--- config.mk ---
export PLATFORM = ihp-sg13g2
export DESIGN_NAME = cpu_bus_master
export DESIGN_NICKNAME = d
export VERILOG_FILES = /design/src/rtl/cpu_bus_master.sv
export SDC_FILE = /design/constraint.sdc
export NUM_CORES = 1
export LEC_CHECK = 0
export ABC_AREA = 1
export BUFFER_PORTS_ARGS = -buffer_cell sg13g2_buf_2
export CAP_MARGIN = 20
export CELL_PAD_IN_SITES_DETAIL_PLACEMENT = 0
export CELL_PAD_IN_SITES_GLOBAL_PLACEMENT = 1
export CORE_UTILIZATION = 44
export CTS_CLUSTER_DIAMETER = 150
export DETAILED_ROUTE_END_ITERATION = 12
export GPL_TIMING_DRIVEN = 0
export MAX_ROUTING_LAYER = Metal4
export PLACE_DENSITY = 0.84
export REMOVE_ABC_BUFFERS = 1
export SETUP_SLACK_MARGIN = 0.5
export SYNTH_ARGS = -nofsm -noshare
export SYNTH_HDL_FRONTEND = slang
export SYNTH_SLANG_ARGS = --single-unit
--- constraint.sdc ---
create_clock -name CLK -period 2.7 [get_ports CLK]
set_input_delay 0.675 -clock CLK [delete_from_list [all_inputs] [get_ports CLK]]
set_output_delay 0.675 -clock CLK [all_outputs]
set_load 0.05 [all_outputs]
--- src/rtl/cpu_bus_master.sv ---
// 68030-protocol bus initiator: runs one operand request as 1-4 asynchronous bus
// cycles with dynamic bus sizing, DSACK/BERR synchronizers and a per-cycle timeout.
//   state | meaning
//   IDLE  | waiting for START
//   ADRP  | address/SIZ/RnW driven, strobes still negated
//   ASRT  | nAS low (and nDS for reads)
//   WAIT  | waiting for synchronized DSACK/BERR or timeout
//   RECOV | strobes negated, waiting for DSACK/BERR release
module cpu_bus_master #(
  parameter int TIMEOUT_CYCLES = 256
) (
  input  logic        CLK,
  input  logic        RST,
  input  logic        START,
  input  logic [31:0] REQ_ADDR,
  input  logic        REQ_RnW,
  input  logic [1:0]  REQ_SIZ,
  input  logic [31:0] REQ_WDATA,
  output logic [31:0] RDATA,
  output logic        BUSY,
  output logic        DONE,
  output logic        ERR,
  output logic        nAS,
  output logic        nDS,
  output logic        RnW,
  output logic [1:0]  SIZ,
  output logic [31:0] ADDR,
  output logic [31:0] DOUT,
  output logic        DOUT_OE,
  input  logic [31:0] DIN,
  input  logic [1:0]  DSACK,
  input  logic        BERR
);

  typedef enum logic [2:0] {S_IDLE, S_ADRP, S_ASRT, S_WAIT, S_RECOV} state_t;

  localparam logic [11:0] TLOAD = 12'(TIMEOUT_CYCLES - 1);

  state_t      state_q, state_nxt;
  logic [1:0]  dsack_m, dsack_s;
  logic        berr_m, berr_s;
  logic [2:0]  rem_q, rem_nxt;
  logic [31:0] op_q, op_nxt;
  logic [31:0] acc_q, acc_nxt;
  logic        err_q, err_nxt;
  logic [11:0] tmr_q, tmr_nxt;

  logic [31:0] rdata_nxt, addr_nxt, dout_nxt;
  logic        busy_nxt, done_nxt, erro_nxt, nas_nxt, nds_nxt, rnw_nxt, oe_nxt;
  logic [1:0]  siz_nxt;

  logic [2:0]  req_rem, port_b, avail, n_b, rem_left;
  logic [1:0]  off;
  logic [31:0] req_op, op_shift, acc_tmp, addr_inc;

  // OP0 always sits in bits 31:24; lanes follow the 68030 write multiplexer
  function automatic logic [31:0] wlanes(input logic [1:0] a, input logic [31:0] op);
    logic [7:0] o0, o1, o2, o3, b1, b0;
    {o0, o1, o2, o3} = op;
    case (a)
      2'd0:    b1 = o2;
      2'd1:    b1 = o1;
      default: b1 = o0;
    endcase
    case (a)
      2'd0:    b0 = o3;
      2'd1:    b0 = o2;
      2'd2:    b0 = o1;
      default: b0 = o0;
    endcase
    return {o0, (a[0] ? o0 : o1), b1, b0};
  endfunction

  function automatic logic [7:0] lane_byte(input logic [31:0] d, input logic [1:0] l);
    case (l)
      2'd0:    return d[31:24];
      2'd1:    return d[23:16];
      2'd2:    return d[15:8];
      default: return d[7:0];
    endcase
  endfunction

  always_ff @(posedge CLK) begin
    if (RST) begin
      state_q <= S_IDLE;
      dsack_m <= 2'b00;
      dsack_s <= 2'b00;
      berr_m  <= 1'b0;
      berr_s  <= 1'b0;
      rem_q   <= '0;
      op_q    <= '0;
      acc_q   <= '0;
      err_q   <= 1'b0;
      tmr_q   <= '0;
      RDATA   <= '0;
      BUSY    <= 1'b0;
      DONE    <= 1'b0;
      ERR     <= 1'b0;
      nAS     <= 1'b1;
      nDS     <= 1'b1;
      RnW     <= 1'b1;
      SIZ     <= 2'b00;
      ADDR    <= '0;
      DOUT    <= '0;
      DOUT_OE <= 1'b0;
    end else begin
      state_q <= state_nxt;
      dsack_m <= DSACK;
      dsack_s <= dsack_m;
      berr_m  <= BERR;
      berr_s  <= berr_m;
      rem_q   <= rem_nxt;
      op_q    <= op_nxt;
      acc_q   <= acc_nxt;
      err_q   <= err_nxt;
      tmr_q   <= tmr_nxt;
      RDATA   <= rdata_nxt;
      BUSY    <= busy_nxt;
      DONE    <= done_nxt;
      ERR     <= erro_nxt;
      nAS     <= nas_nxt;
      nDS     <= nds_nxt;
      RnW     <= rnw_nxt;
      SIZ     <= siz_nxt;
      ADDR    <= addr_nxt;
      DOUT    <= dout_nxt;
      DOUT_OE <= oe_nxt;
    end
  end

  // per-cycle transfer size from the acknowledged port width
  always_comb begin
    req_rem = (REQ_SIZ == 2'b00) ? 3'd4 : {1'b0, REQ_SIZ};
    req_op  = REQ_WDATA << {3'd4 - req_rem, 3'b000};
    case (dsack_s)
      2'b11: begin port_b = 3'd4; off = ADDR[1:0];       end
      2'b10: begin port_b = 3'd2; off = {1'b0, ADDR[0]}; end
      default: begin port_b = 3'd1; off = 2'd0;          end
    endcase
    avail    = port_b - {1'b0, off};
    n_b      = (rem_q < avail) ? rem_q : avail;
    rem_left = rem_q - n_b;
    addr_inc = ADDR + {29'd0, n_b};
    op_shift = op_q << {n_b, 3'b000};
    acc_tmp  = acc_q;
    for (int i = 0; i < 4; i++) begin
      if (3'(i) < n_b) acc_tmp = {acc_tmp[23:0], lane_byte(DIN, off + 2'(i))};
    end
  end

  always_comb begin
    state_nxt = state_q;
    rem_nxt   = rem_q;
    op_nxt    = op_q;
    acc_nxt   = acc_q;
    err_nxt   = err_q;
    tmr_nxt   = tmr_q;
    rdata_nxt = RDATA;
    busy_nxt  = BUSY;
    done_nxt  = 1'b0;
    erro_nxt  = 1'b0;
    nas_nxt   = nAS;
    nds_nxt   = nDS;
    rnw_nxt   = RnW;
    siz_nxt   = SIZ;
    addr_nxt  = ADDR;
    dout_nxt  = DOUT;
    oe_nxt    = DOUT_OE;
    case (state_q)
      S_IDLE: begin
        if (START) begin
          rem_nxt   = req_rem;
          op_nxt    = req_op;
          acc_nxt   = '0;
          err_nxt   = 1'b0;
          addr_nxt  = REQ_ADDR;
          siz_nxt   = req_rem[1:0];
          rnw_nxt   = REQ_RnW;
          dout_nxt  = wlanes(REQ_ADDR[1:0], req_op);
          oe_nxt    = ~REQ_RnW;
          busy_nxt  = 1'b1;
          state_nxt = S_ADRP;
        end
      end
      S_ADRP: begin
        nas_nxt   = 1'b0;
        nds_nxt   = ~RnW;
        state_nxt = S_ASRT;
      end
      S_ASRT: begin
        nds_nxt   = 1'b0;
        tmr_nxt   = TLOAD;
        state_nxt = S_WAIT;
      end
      S_WAIT: begin
        if (berr_s || (dsack_s == 2'b00 && tmr_q == '0)) begin
          nas_nxt   = 1'b1;
          nds_nxt   = 1'b1;
          oe_nxt    = 1'b0;
          err_nxt   = 1'b1;
          rem_nxt   = '0;
          state_nxt = S_RECOV;
        end else if (dsack_s != 2'b00) begin
          nas_nxt   = 1'b1;
          nds_nxt   = 1'b1;
          oe_nxt    = 1'b0;
          rem_nxt   = rem_left;
          addr_nxt  = addr_inc;
          siz_nxt   = rem_left[1:0];
          op_nxt    = op_shift;
          dout_nxt  = wlanes(addr_inc[1:0], op_shift);
          if (RnW) acc_nxt = acc_tmp;
          state_nxt = S_RECOV;
        end else begin
          tmr_nxt = tmr_q - 12'd1;
        end
      end
      S_RECOV: begin
        if (dsack_s == 2'b00 && !berr_s) begin
          if (rem_q != '0) begin
            nas_nxt   = 1'b0;
            nds_nxt   = ~RnW;
            oe_nxt    = ~RnW;
            state_nxt = S_ASRT;
          end else begin
            done_nxt  = 1'b1;
            erro_nxt  = err_q;
            busy_nxt  = 1'b0;
            if (RnW) rdata_nxt = acc_q;
            state_nxt = S_IDLE;
          end
        end
      end
      default: state_nxt = S_IDLE;
    endcase
  end

endmodule
Word level (Yosys, flattened, before mapping) --
Cells that the tools add are included.
Storage, ports and cells: bits of input ports 105, logic and storage cells 180, register bits 194
Operators by class: shifts and indexed selects 2, add/subtract/negate cells 8, equal/unequal tests 29, reductions and logical operators 37, mux-type cells 72, bitwise logic cells 5, magnitude comparators 5
Operators by type and width (number):
- 2-to-1 mux 32 bit | 17
- case mux 32 bit (2 select lines) | 4
- case mux 8 bit (3 select lines) | 6
- left shift 32 x 6 -> 32 bit | 2
- adder 32 x 3 -> 32 bit | 1
- case mux 8 bit (2 select lines) | 2
- 2-to-1 mux 3 bit | 9
- 2-to-1 mux 12 bit | 2
- case mux 12 bit (2 select lines) | 1
- AND reduction 4 bit | 5
- != test 2 bit (second input constant) | 9
- == test 2 bit (second input constant) | 8
- zero test 2 bit | 8
- 2-to-1 mux 8 bit | 2
- 2-to-1 mux 1 bit | 15
- case mux 3 bit (5 select lines) | 1
- == test 2 x 1 -> 1 bit (second input constant) | 6
- zero test 12 bit | 1
- case mux 3 bit (2 select lines) | 2
- AND reduction 3 bit | 4
- subtractor 12 x 1 -> 12 bit (second input constant) | 1
- AND reduction 5 bit | 2
- nonzero test 3 bit | 3
- 2-to-1 mux 2 bit | 4
- other kinds (28) | 43

Logic depth before layout (Yosys ltp) --
Gate-level depths: netlist of the first run.
word-level depth 14, depth in mapped cells 28

Least setup slack after synthesis of the first run --
OpenSTA, ideal clock, no wires.
path kind register -> register, start register ADDR[0], end register ADDR[29], path slack 0.370 ns, period minus slack after synthesis 2.330 ns, stages on the path, launching flop included 25, data arrival time 2.205 ns, path buffers 2, setup time 0.124 ns, path through dfrbpq_1 -> nand2_2 -> nand2_1 -> nand2_2 -> nor2b_1 -> nor2b_1 -> nand2_2 -> nand2_2 -> nand2_2 -> nand2_2 -> buf_4 -> nor2_2 -> a21oi_2 -> nor2b_2 -> nor2b_2 -> nor3_2 -> nand3_1 -> buf_4 -> nor3_2 -> nand3_1 -> nor3_2 -> nand2b_1 -> xnor2_1 -> nand2_1 -> a21oi_1
On the way: cells in the longest elaborated chain, start to end 8
RTL lines:
- from (decl) | line 27 | output logic [31:0] ADDR,
- from (signal assigned) | line 125 | ADDR <= addr_nxt;
- case mux 2 bit (2 select lines) | line 135 | case (dsack_s)
- subtractor 3 x 2 -> 3 bit | line 140 | avail = port_b - {1'b0, off};
- less-than comparator 3 bit | line 141 | n_b = (rem_q < avail) ? rem_q : avail;
- 2-to-1 mux 3 bit | line 141
- adder 32 x 3 -> 32 bit * | line 143 | addr_inc = ADDR + {29'd0, n_b};
- 2-to-1 mux 32 bit * | line 203 | end else if (dsack_s != 2'b00) begin
- 2-to-1 mux 32 bit * | line 196 | if (berr_s || (dsack_s == 2'b00 && tmr_q == '0)) begin
- case mux 32 bit (2 select lines) * | line 169 | case (state_q)
Every way passes the cells marked *; elsewhere a longest branch is shown, timed or not. The select of a mux whose other input is x is not followed. A chain may end at the register's enable or synchronous reset.

Worst setup path in the final report of the first run --
start register state_q[0], end register state_q[1]
On the way: cells in the longest elaborated chain, start to end 3, elaborated cells on any way between the ends 10, those cells by class 7 x eq/ne; 1 x mux; 2 x reduce/logical
RTL lines:
- from (decl) | line 39 | state_t state_q, state_nxt;
- from (signal assigned) | line 107 | state_q <= state_nxt;
- == test 3 x 2 -> 1 bit (tied with other cells) | line 169
- != test 3 bit (no line) or != test 2 bit (tied branches)
- AND reduction 3 bit (no line)
Several ways; a longest one is shown, not always the timed one.

==> flow_summary_export.csv, run 1 <==
group,metric,value,unit
run_status,status,"finished, violations left",
run_status,violations,"fanout limit",
critical_path,rr_endpoint,"state_q[1]$_SDFFE_PP0P_",
clock_tree,path_clk_slew,0.03,ns
sta,whs,0.257,ns
worst_hold_path,hp-class,"flop to flop",
clock_tree,clockRootBuffer,"buf_8",
critical_path,worst_path_largest_cell_delay,0.19,ns
clock_tree,clk_path_buf_depth,3,
die,dieWidth,263,microns
sta,finalHoldViolations,0,
placed_design,io_buffer_count,209,
critical_path,critPathLaunch,"state_q[0]$_SDFFE_PP0P_",
sta,rsz0062_at_grt,"yes",
routing,metal3_length,31200,microns
clock_tree,clk_latency,0.38,ns
routing,dr.pass1.iters,5,
synthesis,synth_area,0.0229,sq mm
critical_path,cp-start-kind,"flop",
routing,wl_per_cell,29.6,microns
clock_tree,cts_made_buffers,49,
routing,drc,0,
pwr,leakage,1350,nW
global_route,grt_pass1_wl,109000,microns
synthesis,ys_seq_elements,186,
cells_and_area,area_delta_synth_final,43.6,%
global_route,grt_max_degree,17,
critical_path,arrival,2.88,ns
pwr,power_density,310,mW/mm^2
sta,drv_slew,0,
critical_path,crit_slowest_cell,"dfrbpq_2",
clock_tree,holdBufCountCts,0,
sta,period_share,97.7,%
sta,worst_pin_slew,0.620,ns
die,core_area,0.0507,sq mm
synthesis,ys_types,32,
critical_path,required,2.94,ns
sta,drv_fanout,1,
worst_hold_path,whs_path_depth,1,
synthesis,avgSynthCellArea,12.6,sq um
global_route,grt_pass1_vias,15300,
placed_design,place_congestion,0.691,
global_route,grt_antenna_before_repair,0,
clock_tree,clock_sinks,186,
global_route,grt_usage,18.7,%
die,die_h,263,microns
critical_path,path_delay_family,"buffers and inverters",
critical_path,endpoint,"state_q[1]$_SDFFE_PP0P_",
routing,wl,76100,microns
routing,ant_nets,0,
critical_path,r2r_cells,33,
routing,drtIter0Drc,1379,
critical_path,crit_top_cell,"buf_2",
sta,skew,0.00738,ns
critical_path,r2r_setup_slack,0.06,ns
synthesis,seq_area_frac_synth,39.8,%
critical_path,path_buf_inv,29,
die,die_area,0.0693,sq mm
global_route,gr-total-overflow,0,
cells_and_area,nNetsFinal,2675,
sta,setup_viol,0,
routing,metal2Wirelength,36200,microns
sta,fmax,0.379,GHz
routing,viasPerCell,6.37,
critical_path,crit_cells,33,
critical_path,crit-reg2reg-launch,"state_q[0]$_SDFFE_PP0P_",
routing,wl_metal4,8700,microns
sta,slew_headroom,75.3,%
sta,fin_tns_setup,0,ns
placed_design,place_hpwl,52900,microns
cells_and_area,n_antenna_cell,0,
job,drv_cap,0,
sta,fin_crit,2.64,ns
synthesis,synth-main-ff-cell,"dfrbpq_1",
routing,vias,16400,
pwr,ir_drop,8.89,mV
synthesis,syn_inst,1825,
die,ios,210,
synthesis,yosysWarningCount,1,
critical_path,end_kind,"flop",
die,floorplan.rows,59,
die,taps,0,
clock_tree,cts_tree,"built",
critical_path,crit_fanout,2,
die,start_util,45.2,%
critical_path,crit_type,"flop to flop",
clock_tree,cts_max_level,5,
cells_and_area,drive_gt1_share,25.4,%
## report_power, final
part	total, mW	switching (mW)	internal [mW]
combinational	3.31	1.94	1.37
sequential	4.13	0.114	4.02
clock	2.74	0.971	1.77
total	10.2	3.03	7.16
## worst min path at each step
| stage | startpoint | to | slack (ns) |
|---|---|---|---|
| final | dsack_m[0]$_SDFF_PP0_ | dsack_s[0]$_SDFF_PP0_ | 0.26 |
| after floorplan | berr_m$_SDFF_PP0_ | berr_s$_SDFF_PP0_ | 0.24 |
| after detailed placement | dsack_m[0]$_SDFF_PP0_ | dsack_s[0]$_SDFF_PP0_ | 0.25 |
| after global placement | berr_m$_SDFF_PP0_ | berr_s$_SDFF_PP0_ | 0.25 |
| after CTS | dsack_m[0]$_SDFF_PP0_ | dsack_s[0]$_SDFF_PP0_ | 0.26 |
| after global routing | dsack_m[0]$_SDFF_PP0_ | dsack_s[0]$_SDFF_PP0_ | 0.26 |
## cell type report
| class | count | area, sq um |
|---|---|---|
| clock buffers | 49 | 1500 |
| clock inverters | 6 | 32.7 |
| fillers | 2627 | 17900 |
| inverters | 183 | 1090 |
| multi-input cells | 1315 | 12500 |
| flip-flops and latches | 186 | 9130 |
| tie cells | 186 | 1350 |
| repair buffers | 649 | 7310 |
## cells in the mapped netlist, types with 2 or more instances
cell	count	area, sq um
o21ai_1	206	1870
nand3_1	78	708
nand2_1	292	2120
buf_4	2	29.0
or2_1	2	18.1
nor4_1	3	32.7
buf_1	135	980
nor3_2	3	49.0
dfrbpq_1	186	9110
nand2b_1	14	127
xnor2_1	8	116
nor2_1	143	1040
and2_1	3	27.2
nor2_2	3	32.7
nor2b_2	2	25.4
nand4_1	11	120
xor2_1	5	72.6
nor2b_1	21	191
a221oi_1	38	552
nand3b_1	4	50.8
buf_2	3	27.2
a21oi_1	329	2980
a21o_1	16	203
inv_1	181	985
nand2_2	11	120
and3_1	7	88.9
nor3_1	31	281
a22oi_1	84	911
## kinds of logic after synthesis
kind of cell / share of synthesized area [%]
DFF: 39.8
and+or+nand+nor: 21.9
AOI/OAI and AO/OA: 28.5
other: 0.0317
xor gates and xnor gates: 0.824
buffers and inverters: 8.90
## what timing repair did
action	4_1_cts	5_1_grt
gates resized for setup	309	229
setup buffers	170	55
pin swaps	64	115
endpoints found under the setup margin	178	164
## flip-flops by register name, summed over array words and instances (netlist names), 3 cells and up
signal	flops
ADDR	32
DOUT	32
RDATA	32
acc_q	32
op_q	24
tmr_q	12
rem_q	3
state_q	3
## metrics by stage
step / total power [mW] / cell area, sq um / utilization, % / worst slack (ns) / instances
final: 10.2 / 32900 / 64.8 / 0.0626 / 2574
after global routing: 10.5 / 32900 / 64.8 / -0.0559 / 2574
after CTS: 9.77 / 31300 / 61.8 / 0.241 / 2519
after detailed placement: 6.30 / 26700 / 52.6 / -1.85 / 2294
after global placement: 6.21 / 25100 / 49.5 / -7.99 / 2079
after floorplan: 5.49 / 23200 / - / -3.58 / 1870
## per-layer routing
metal   vias to the layer above  share of wire (%)  track usage (%)
Metal4                        0                 11             1.44
Metal2                     7533                 48             34.3
Metal1                     7702                  -                -
Metal3                     1151                 41             20.1
Metal5                        -                  0                -
## cell usage in the layout, fill, tap and decap left out, types with 65 or more instances in the layout
cell type  Yosys  layout
a22oi_1       84      84
inv_1        181     159
buf_2          3     283
tiehi          1     186
o21ai_1      206     206
nand2_1      292     243
buf_1        135     261
nor2_1       143     107
a21oi_1      329     265
buf_8          0      87
a21oi_2        1      65
nand3_1       78      78
dfrbpq_1     186     178
Power figures use the tool's default switching activity.
==> run 2, diff against run 1 <==
--- a/config.mk
+++ b/config.mk
@@ -5,17 +5,16 @@
 export SDC_FILE = /design/constraint.sdc
 export NUM_CORES = 1
 export LEC_CHECK = 0
-export ABC_AREA = 1
 export BUFFER_PORTS_ARGS = -buffer_cell sg13g2_buf_2
 export CAP_MARGIN = 20
 export CELL_PAD_IN_SITES_DETAIL_PLACEMENT = 0
 export CELL_PAD_IN_SITES_GLOBAL_PLACEMENT = 1
-export CORE_UTILIZATION = 44
+export CORE_UTILIZATION = 46
 export CTS_CLUSTER_DIAMETER = 150
 export DETAILED_ROUTE_END_ITERATION = 12
 export GPL_TIMING_DRIVEN = 0
 export MAX_ROUTING_LAYER = Metal4
-export PLACE_DENSITY = 0.84
+export PLACE_DENSITY = 0.85
 export REMOVE_ABC_BUFFERS = 1
 export SETUP_SLACK_MARGIN = 0.5
 export SYNTH_ARGS = -nofsm -noshare
==> run 2 against run 1 <==
Compared with the run above:
- the run still ends with fanout limit unresolved
- maximum frequency rose by 24%
- clock skew rose by 0.0080 ns
- non-clock buffer count fell by 151
- die area rose by 5.4%
- setup slack improved by 0.51 ns
- sequential power barely moved
- sequential share of layout area rose by 1.9 points
- sequential cell count did not move
- final cell count fell by 10%
==> flow_summary_export.csv, run 2 <==
group,metric,value,unit
pwr,comb_power_share,24.6,%
critical_path,r2r_setup_slack,0.57,ns
cells_and_area,drive_gt1_share,16.8,%
pwr,fin_total_pwr,9.12,mW
clock_tree,cts_made_buffers,49,
global_route,top_usage_layer,"Metal2",
die,start_util,47.0,%
placed_design,place_worst_setup_slack,-0.855,ns
synthesis,synthTopCellsByArea,"dfrbpq_1 (36%), a21oi_1 (6.5%), mux2_1 (6.5%), nand2_1 (6.2%), o21ai_1 (6.1%)",
sta,drv_slew,0,
routing,wl_per_cell,32.8,microns
routing,wl,75800,microns
pwr,power.switching,2.48,mW
pwr,power_frac_clock,29.9,%
global_route,grt_pass1_vias,15000,
cells_and_area,fillers,3075,
critical_path,path_delay_family,"buffers and inverters",
sta,slew_headroom,81.5,%
synthesis,ys_seq_elements,186,
routing,drtIter0Drc,1225,
cells_and_area,layout_common_cells,"buf_2 (249), nand2_1 (214), buf_1 (191)",
sta,period_share,78.9,%
global_route,grt_max_degree,17,
pwr,internal_power,6.64,mW
run_status,status,"finished, violations left",
pwr,power_switching_share,27.2,%
global_route,grt_antenna_before_repair,0,
routing,vias,15400,
pwr,power_density,296,mW/mm^2
critical_path,cp-start-kind,"flop",
synthesis,syn_inst,1836,
run_status,violations,"fanout limit",
critical_path,crit_top_cell,"buf_4",
global_route,gr-total-overflow,0,
global_route,grt_pass1_wl,112000,microns
sta,setup_viol,0,
synthesis,synth_top_area_share,35.8,%
sta,skew,0.0154,ns
critical_path,required,2.95,ns
critical_path,path_cells,"buf_4 -> buf_8 -> buf_2 -> o21ai_1 -> a21o_1 -> buf_2 -> buf_4 -> buf_2 -> nor2_1 -> buf_4 -> buf_4 -> buf_4 -> a221oi_1 -> a21oi_2 -> a22oi_1 -> o21ai_1",
synthesis,synth_commonest_cells,"nand2_1 (218), dfrbpq_1 (186), a21oi_1 (182)",
clock_tree,clock_sinks,186,
worst_hold_path,min_from,"dsack_m[0]$_SDFF_PP0_",
sta,finalHoldViolations,0,
critical_path,r2r_cells,16,
die,ios,210,
worst_hold_path,hp-class,"flop to flop",
critical_path,crit_fanout,8,
synthesis,synth-main-ff-cell,"dfrbpq_1",
synthesis,ys_types,35,
sta,worst_pin_slew,0.463,ns
worst_hold_path,hold_path_end,"dsack_s[0]$_SDFF_PP0_",
routing,dr.pass1.iters,5,
global_route,grt_usage,18.3,%
global_route,grtUsagemetal3,21.5,%
critical_path,rr_endpoint,"acc_q[7]$_SDFFE_PP0P_",
critical_path,arrival,2.38,ns
synthesis,synth_area,0.0254,sq mm
routing,ant_nets,0,
worst_hold_path,whs_path_depth,1,
critical_path,crit_type,"flop to flop",
clock_tree,clk_latency,0.39,ns
routing,drc,0,
die,core_area,0.0541,sq mm
synthesis,avgSynthCellArea,13.9,sq um
synthesis,synthMostInstantiatedCell,"nand2_1",
pwr,leakage,1620,nW
sta,whs,0.256,ns
critical_path,crit_slowest_cell,"dfrbpq_1",
clock_tree,clockRootBuffer,"buf_8",
sta,worst_slack,0.571,ns
clock_tree,cts_tree,"built",
die,taps,0,
cells_and_area,nNetsFinal,2408,
critical_path,crit-reg2reg-launch,"dsack_s[1]$_SDFF_PP0_",
die,floorplan.rows,61,
cells_and_area,area_delta_synth_final,20.9,%
critical_path,crit_cells,16,
synthesis,seq_area_frac_synth,35.8,%
clock_tree,path_clk_slew,0.03,ns
critical_path,path_buf_inv,9,
placed_design,io_buffer_count,209,
clock_tree,clk_path_buf_depth,3,
sta,fmax,0.470,GHz
critical_path,worst_path_largest_cell_delay,0.17,ns
job,drv_cap,0,
pwr,power.sequential.fraction,45.6,%
placed_design,place_hpwl,58800,microns
cells_and_area,n_antenna_cell,0,
synthesis,yosysWarningCount,1,
cells_and_area,layout_commonest_cell,"buf_2",
sta,rsz0062_at_grt,"yes",
global_route,use_metal2,31.0,%
placed_design,place_congestion,0.682,
critical_path,end_kind,"flop",
clock_tree,cts_max_level,5,
pwr,ir_drop,32.9,mV
sta,fin_crit,2.13,ns
die,die_h,270,microns
routing,viasPerCell,6.66,
sta,drv_fanout,1,
cells_and_area,finish.utilization,56.8,%
global_route,grt_util_metal4,1.49,%
die,die_area,0.0730,sq mm
synthesis,yosysTopAreaCell,"dfrbpq_1",
die,dieWidth,270,microns
-- run 2: cell types whose count changed after synthesis, sizes merged, moves of 16 or more --
cell	delta
nand2	-85
inv	-135
or2	+19
a221oi	+52
o21ai	-36
buf	+127
mux2	+91
a21o	+46
and3	+18
nand3	-25
nor2	-23
nor3	+16
and2	+49
a21oi	-146
-- run 2: layout make-up --
cell class                      instances  area [sq um]  area share (%)
Sequential cell                       186          9110            29.6
Clock buffer                           49          1500            4.89
Timing Repair Buffer                  498          4670            15.2
Multi-Input combinational cell       1334         13800            44.9
Tie cell                              186          1350            4.39
Clock inverter                          6          32.7           0.106
Inverter                               48           263           0.855
-- run 2: how the worst max path moves through the flow --
stage	startpoint	to	slack, ns
finish	dsack_s[1]$_SDFF_PP0_	acc_q[7]$_SDFFE_PP0P_	0.57
global route	state_q[1]$_SDFFE_PP0P_	acc_q[14]$_SDFFE_PP0P_	0.47
CTS	dsack_s[0]$_SDFF_PP0_	acc_q[25]$_SDFFE_PP0P_	0.48
detailed placement	RST	DOUT[19]$_SDFFE_PP0P_	-0.85
global placement	state_q[1]$_SDFFE_PP0P_	DOUT[21]$_SDFFE_PP0P_	-6.12
floorplan	state_q[1]$_SDFFE_PP0P_	DOUT[23]$_SDFFE_PP0P_	-1.81
-- run 2: what timing repair did --
| item | in CTS | in global routing |
|---|---|---|
| setup endpoints to repair | 134 | 109 |
| endpoints found under the hold margin | 0 | 0 |
| hold buffers | 0 | 0 |
| resized for setup | 105 | 56 |
| pin swaps | 18 | 20 |
| setup buffers | 34 | 25 |
-- run 2: kinds of logic (layout without fill, tap and decap cells) --
logic type / Yosys count / count (layout) / synth area share (%)
XOR/XNOR: 5 / 5 / 0.285
AND/OR/NAND/NOR: 647 / 647 / 21.7
flip-flops: 186 / 186 / 35.8
AO/OA/AOI/OAI: 582 / 582 / 24.1
multiplexers: 100 / 100 / 7.84
other: 1 / 186 / 0.0285
buffers and inverters: 315 / 601 / 10.2
-- run 2: power by group through the flow --
| stage | clock [mW] | sequential [mW] | combinational [mW] |
|---|---|---|---|
| 2_1_floorplan | 0 | 4.40 | 1.05 |
| 3_3_place_gp | 0 | 4.22 | 1.95 |
| 3_5_place_dp | 0 | 4.18 | 1.98 |
| 4_1_cts | 2.73 | 4.15 | 2.11 |
| 5_1_grt | 2.86 | 4.17 | 2.39 |
| 6_report | 2.73 | 4.15 | 2.24 |
-- run 2: per-stage QoR --
stage               std cells  TNS [ns]  cell area, sq um
floorplan                1754   -173.26             24400
global placement         1963   -642.00             26300
detailed placement       2193    -33.52             28000
CTS                      2282         0             30200
global route             2307         0             30800
finish                   2307         0             30800
-- run 2: routing by layer --
metal	vias to the layer above	routed length, microns
Metal5	-	0
Metal4	0	6460
Metal3	881	34400
Metal2	7118	34900
Metal1	7369	-
==> run 3, diff against run 2 <==
--- a/config.mk
+++ b/config.mk
@@ -5,16 +5,17 @@
 export SDC_FILE = /design/constraint.sdc
 export NUM_CORES = 1
 export LEC_CHECK = 0
+export ABC_AREA = 1
 export BUFFER_PORTS_ARGS = -buffer_cell sg13g2_buf_2
 export CAP_MARGIN = 20
 export CELL_PAD_IN_SITES_DETAIL_PLACEMENT = 0
 export CELL_PAD_IN_SITES_GLOBAL_PLACEMENT = 1
-export CORE_UTILIZATION = 46
+export CORE_UTILIZATION = 40
 export CTS_CLUSTER_DIAMETER = 150
 export DETAILED_ROUTE_END_ITERATION = 12
 export GPL_TIMING_DRIVEN = 0
 export MAX_ROUTING_LAYER = Metal4
-export PLACE_DENSITY = 0.85
+export PLACE_DENSITY = 0.81
 export REMOVE_ABC_BUFFERS = 1
 export SETUP_SLACK_MARGIN = 0.5
 export SYNTH_ARGS = -nofsm -noshare
==> constraint.sdc (replaced) <==
create_clock -name CLK -period 1.8 [get_ports CLK]
set_input_delay 0.45 -clock CLK [delete_from_list [all_inputs] [get_ports CLK]]
set_output_delay 0.45 -clock CLK [all_outputs]
set_load 0.05 [all_outputs]
==> run 3 against run 2 <==
Compared with the run above:
- the run ends with fanout limit, setup timing unresolved
- critical path type unchanged
- non-clock buffer count grew 303
- combinational power rose to 2.8 times the previous value
- wire length is 9.3% higher
- cell area increased by 17%
==> flow_summary_export.csv, run 3 (synthesis results as in run 1) <==
group,metric,value,unit
clock_tree,cts_tree,"built",
global_route,grt_pass1_vias,15900,
sta,slew_headroom,79.3,%
sta,setup_viol,177,
critical_path,crit-reg2reg-launch,"state_q[0]$_SDFFE_PP0P_",
clock_tree,clk_path_buf_depth,3,
die,core_area,0.0560,sq mm
sta,worst_slack,-1.05,ns
critical_path,crit_top_cell,"buf_1",
pwr,power_density,460,mW/mm^2
routing,drc,0,
critical_path,r2r_setup_slack,-1.05,ns
sta,finalHoldViolations,0,
placed_design,place_congestion,0.679,
routing,wl_metal4,8870,microns
routing,dr.pass1.iters,5,
clock_tree,holdBufCountCts,0,
cells_and_area,nNetsFinal,2827,
worst_hold_path,hold_path_end,"berr_m$_SDFF_PP0_",
cells_and_area,final_area,0.0358,sq mm
sta,fin_tns_setup,-108.10,ns
routing,wl,82800,microns
worst_hold_path,whs_path_depth,2,
critical_path,cp-start-kind,"flop",
clock_tree,clk_latency,0.38,ns
cells_and_area,drive_gt1_share,28.3,%
job,drv_cap,0,
cells_and_area,area_delta_synth_final,56.4,%
global_route,grt_pass1_wl,115000,microns
die,die_area,0.0753,sq mm
global_route,grt_usage,18.1,%
die,taps,0,
global_route,grt_antenna_before_repair,0,
pwr,leakage,1560,nW
routing,wl_per_cell,30.4,microns
critical_path,r2r_cells,36,
die,die_h,274,microns
cells_and_area,n_antenna_cell,0,
sta,drv_fanout,1,
cells_and_area,stdcell_count,2726,
critical_path,crit_fanout,2,
sta,fmax,0.350,GHz
routing,viasPerCell,6.28,
critical_path,rr_endpoint,"nAS$_SDFFE_PP1P_",
placed_design,place_hpwl,53900,microns
critical_path,crit_slowest_cell,"dfrbpq_2",
run_status,violations,"fanout limit, setup timing",
placed_design,placed_cells,2291,
routing,drtIter0Drc,1467,
die,ios,210,
placed_design,dpl_cell_area,0.0267,sq mm
critical_path,arrival,3.10,ns
sta,period_share,159,%
routing,ant_nets,0,
critical_path,end_kind,"flop",
critical_path,required,2.04,ns
placed_design,io_buffer_count,209,
sta,drv_slew,0,
worst_hold_path,min_from,"BERR",
clock_tree,clockRootBuffer,"buf_8",
clock_tree,path_clk_slew,0.03,ns
sta,fin_crit,2.85,ns
global_route,gr-total-overflow,0,
routing,metal3_length,34500,microns
routing,vias,17100,
cells_and_area,layout_commonest_cell,"buf_1",
die,start_util,40.9,%
sta,rsz0062_at_grt,"yes",
sta,worst_pin_slew,0.518,ns
die,floorplan.rows,62,
routing,metal2Wirelength,39500,microns
routing,routed.top_layer,"Metal4",
critical_path,worst_path_largest_cell_delay,0.20,ns
run_status,status,"finished, violations left",
critical_path,crit_type,"flop to flop",
die,dieWidth,274,microns
global_route,grt_max_degree,17,
cells_and_area,finish.utilization,64.0,%
worst_hold_path,hp-class,"input port to flop",
clock_tree,clock_sinks,186,
clock_tree,cts_max_level,5,
sta,skew,0.00859,ns
clock_tree,cts_made_buffers,49,
pwr,ir_drop,15.6,mV
cells_and_area,layout_common_cells,"buf_1 (366), buf_2 (283), a21oi_1 (235)",
## run 3: changes by cell type in the layout (fill, tap and decap cells not counted), sizes merged, moves of 18 or more
cell / before / now
or2: 21 / 2
mux2: 91 / 0
and3: 25 / 7
o21ai: 170 / 206
buf: 547 / 850
nor2: 123 / 146
nand2: 218 / 303
and2: 52 / 3
a221oi: 90 / 38
inv: 54 / 189
nand3: 53 / 78
a21oi: 184 / 330
a21o: 62 / 16
## run 3: power by group
| part | total, mW | internal (mW) | switching, mW |
|---|---|---|---|
| registers | 6.21 | 6.02 | 0.184 |
| clock network | 4.12 | 2.65 | 1.47 |
| logic | 6.16 | 2.84 | 3.31 |
## run 3: cell type report
class	count	area [sq um]
fillers	2823	20200
multi-input cells	1315	12800
repair buffers	801	9890
flip-flops and latches	186	9130
clock buffers	49	1500
tie cells	186	1350
inverters	183	1180
clock inverters	6	32.7
## run 3: worst max-delay path: cells and delay by family, from the launching register on
kind	cells	cell delay, ns
flip-flops	1	0.20
buffers and inverters	32	2.27
AND/OR/NAND/NOR	3	0.18
AO/OA/AOI/OAI	1	0.09
## run 3: metrics by stage
| step | setup slack [ns] | power, mW | hold WS (ns) |
|---|---|---|---|
| after CTS | -0.673 | 15.1 | 0.202 |
| after global routing | -1.25 | 17.0 | 0.190 |
| after global placement | -8.97 | 9.34 | 0.251 |
| after floorplan | -4.48 | 8.23 | 0.243 |
| after detailed placement | -2.92 | 9.46 | 0.252 |
| final | -1.05 | 16.5 | 0.226 |
## run 3: what timing repair did
action | CTS | global route
gates cloned | 0 | 0
setup buffers | 251 | 129
gates resized for setup | 479 | 284
pin swaps | 92 | 111
setup endpoints to repair | 181 | 190
## run 3: worst max path at each step
stage	cells after the start	endpoint	startpoint	slack (ns)
floorplan	16	acc_q[24]$_SDFFE_PP0P_	state_q[0]$_SDFFE_PP0P_	-4.48
global placement	16	acc_q[24]$_SDFFE_PP0P_	state_q[0]$_SDFFE_PP0P_	-8.97
detailed placement	30	acc_q[29]$_SDFFE_PP0P_	state_q[0]$_SDFFE_PP0P_	-2.92
CTS	26	ADDR[29]$_SDFFE_PP0P_	dsack_s[1]$_SDFF_PP0_	-0.67
global route	36	nDS$_SDFFE_PP1P_	state_q[0]$_SDFFE_PP0P_	-1.25
finish	36	nAS$_SDFFE_PP1P_	state_q[0]$_SDFFE_PP0P_	-1.05
## run 3: metal layers
layer / GRT usage, % / vias to the layer above
Metal5: - / -
Metal4: 1.84 / 0
Metal3: 20.0 / 1212
Metal2: 32.0 / 7911
Metal1: - / 8007
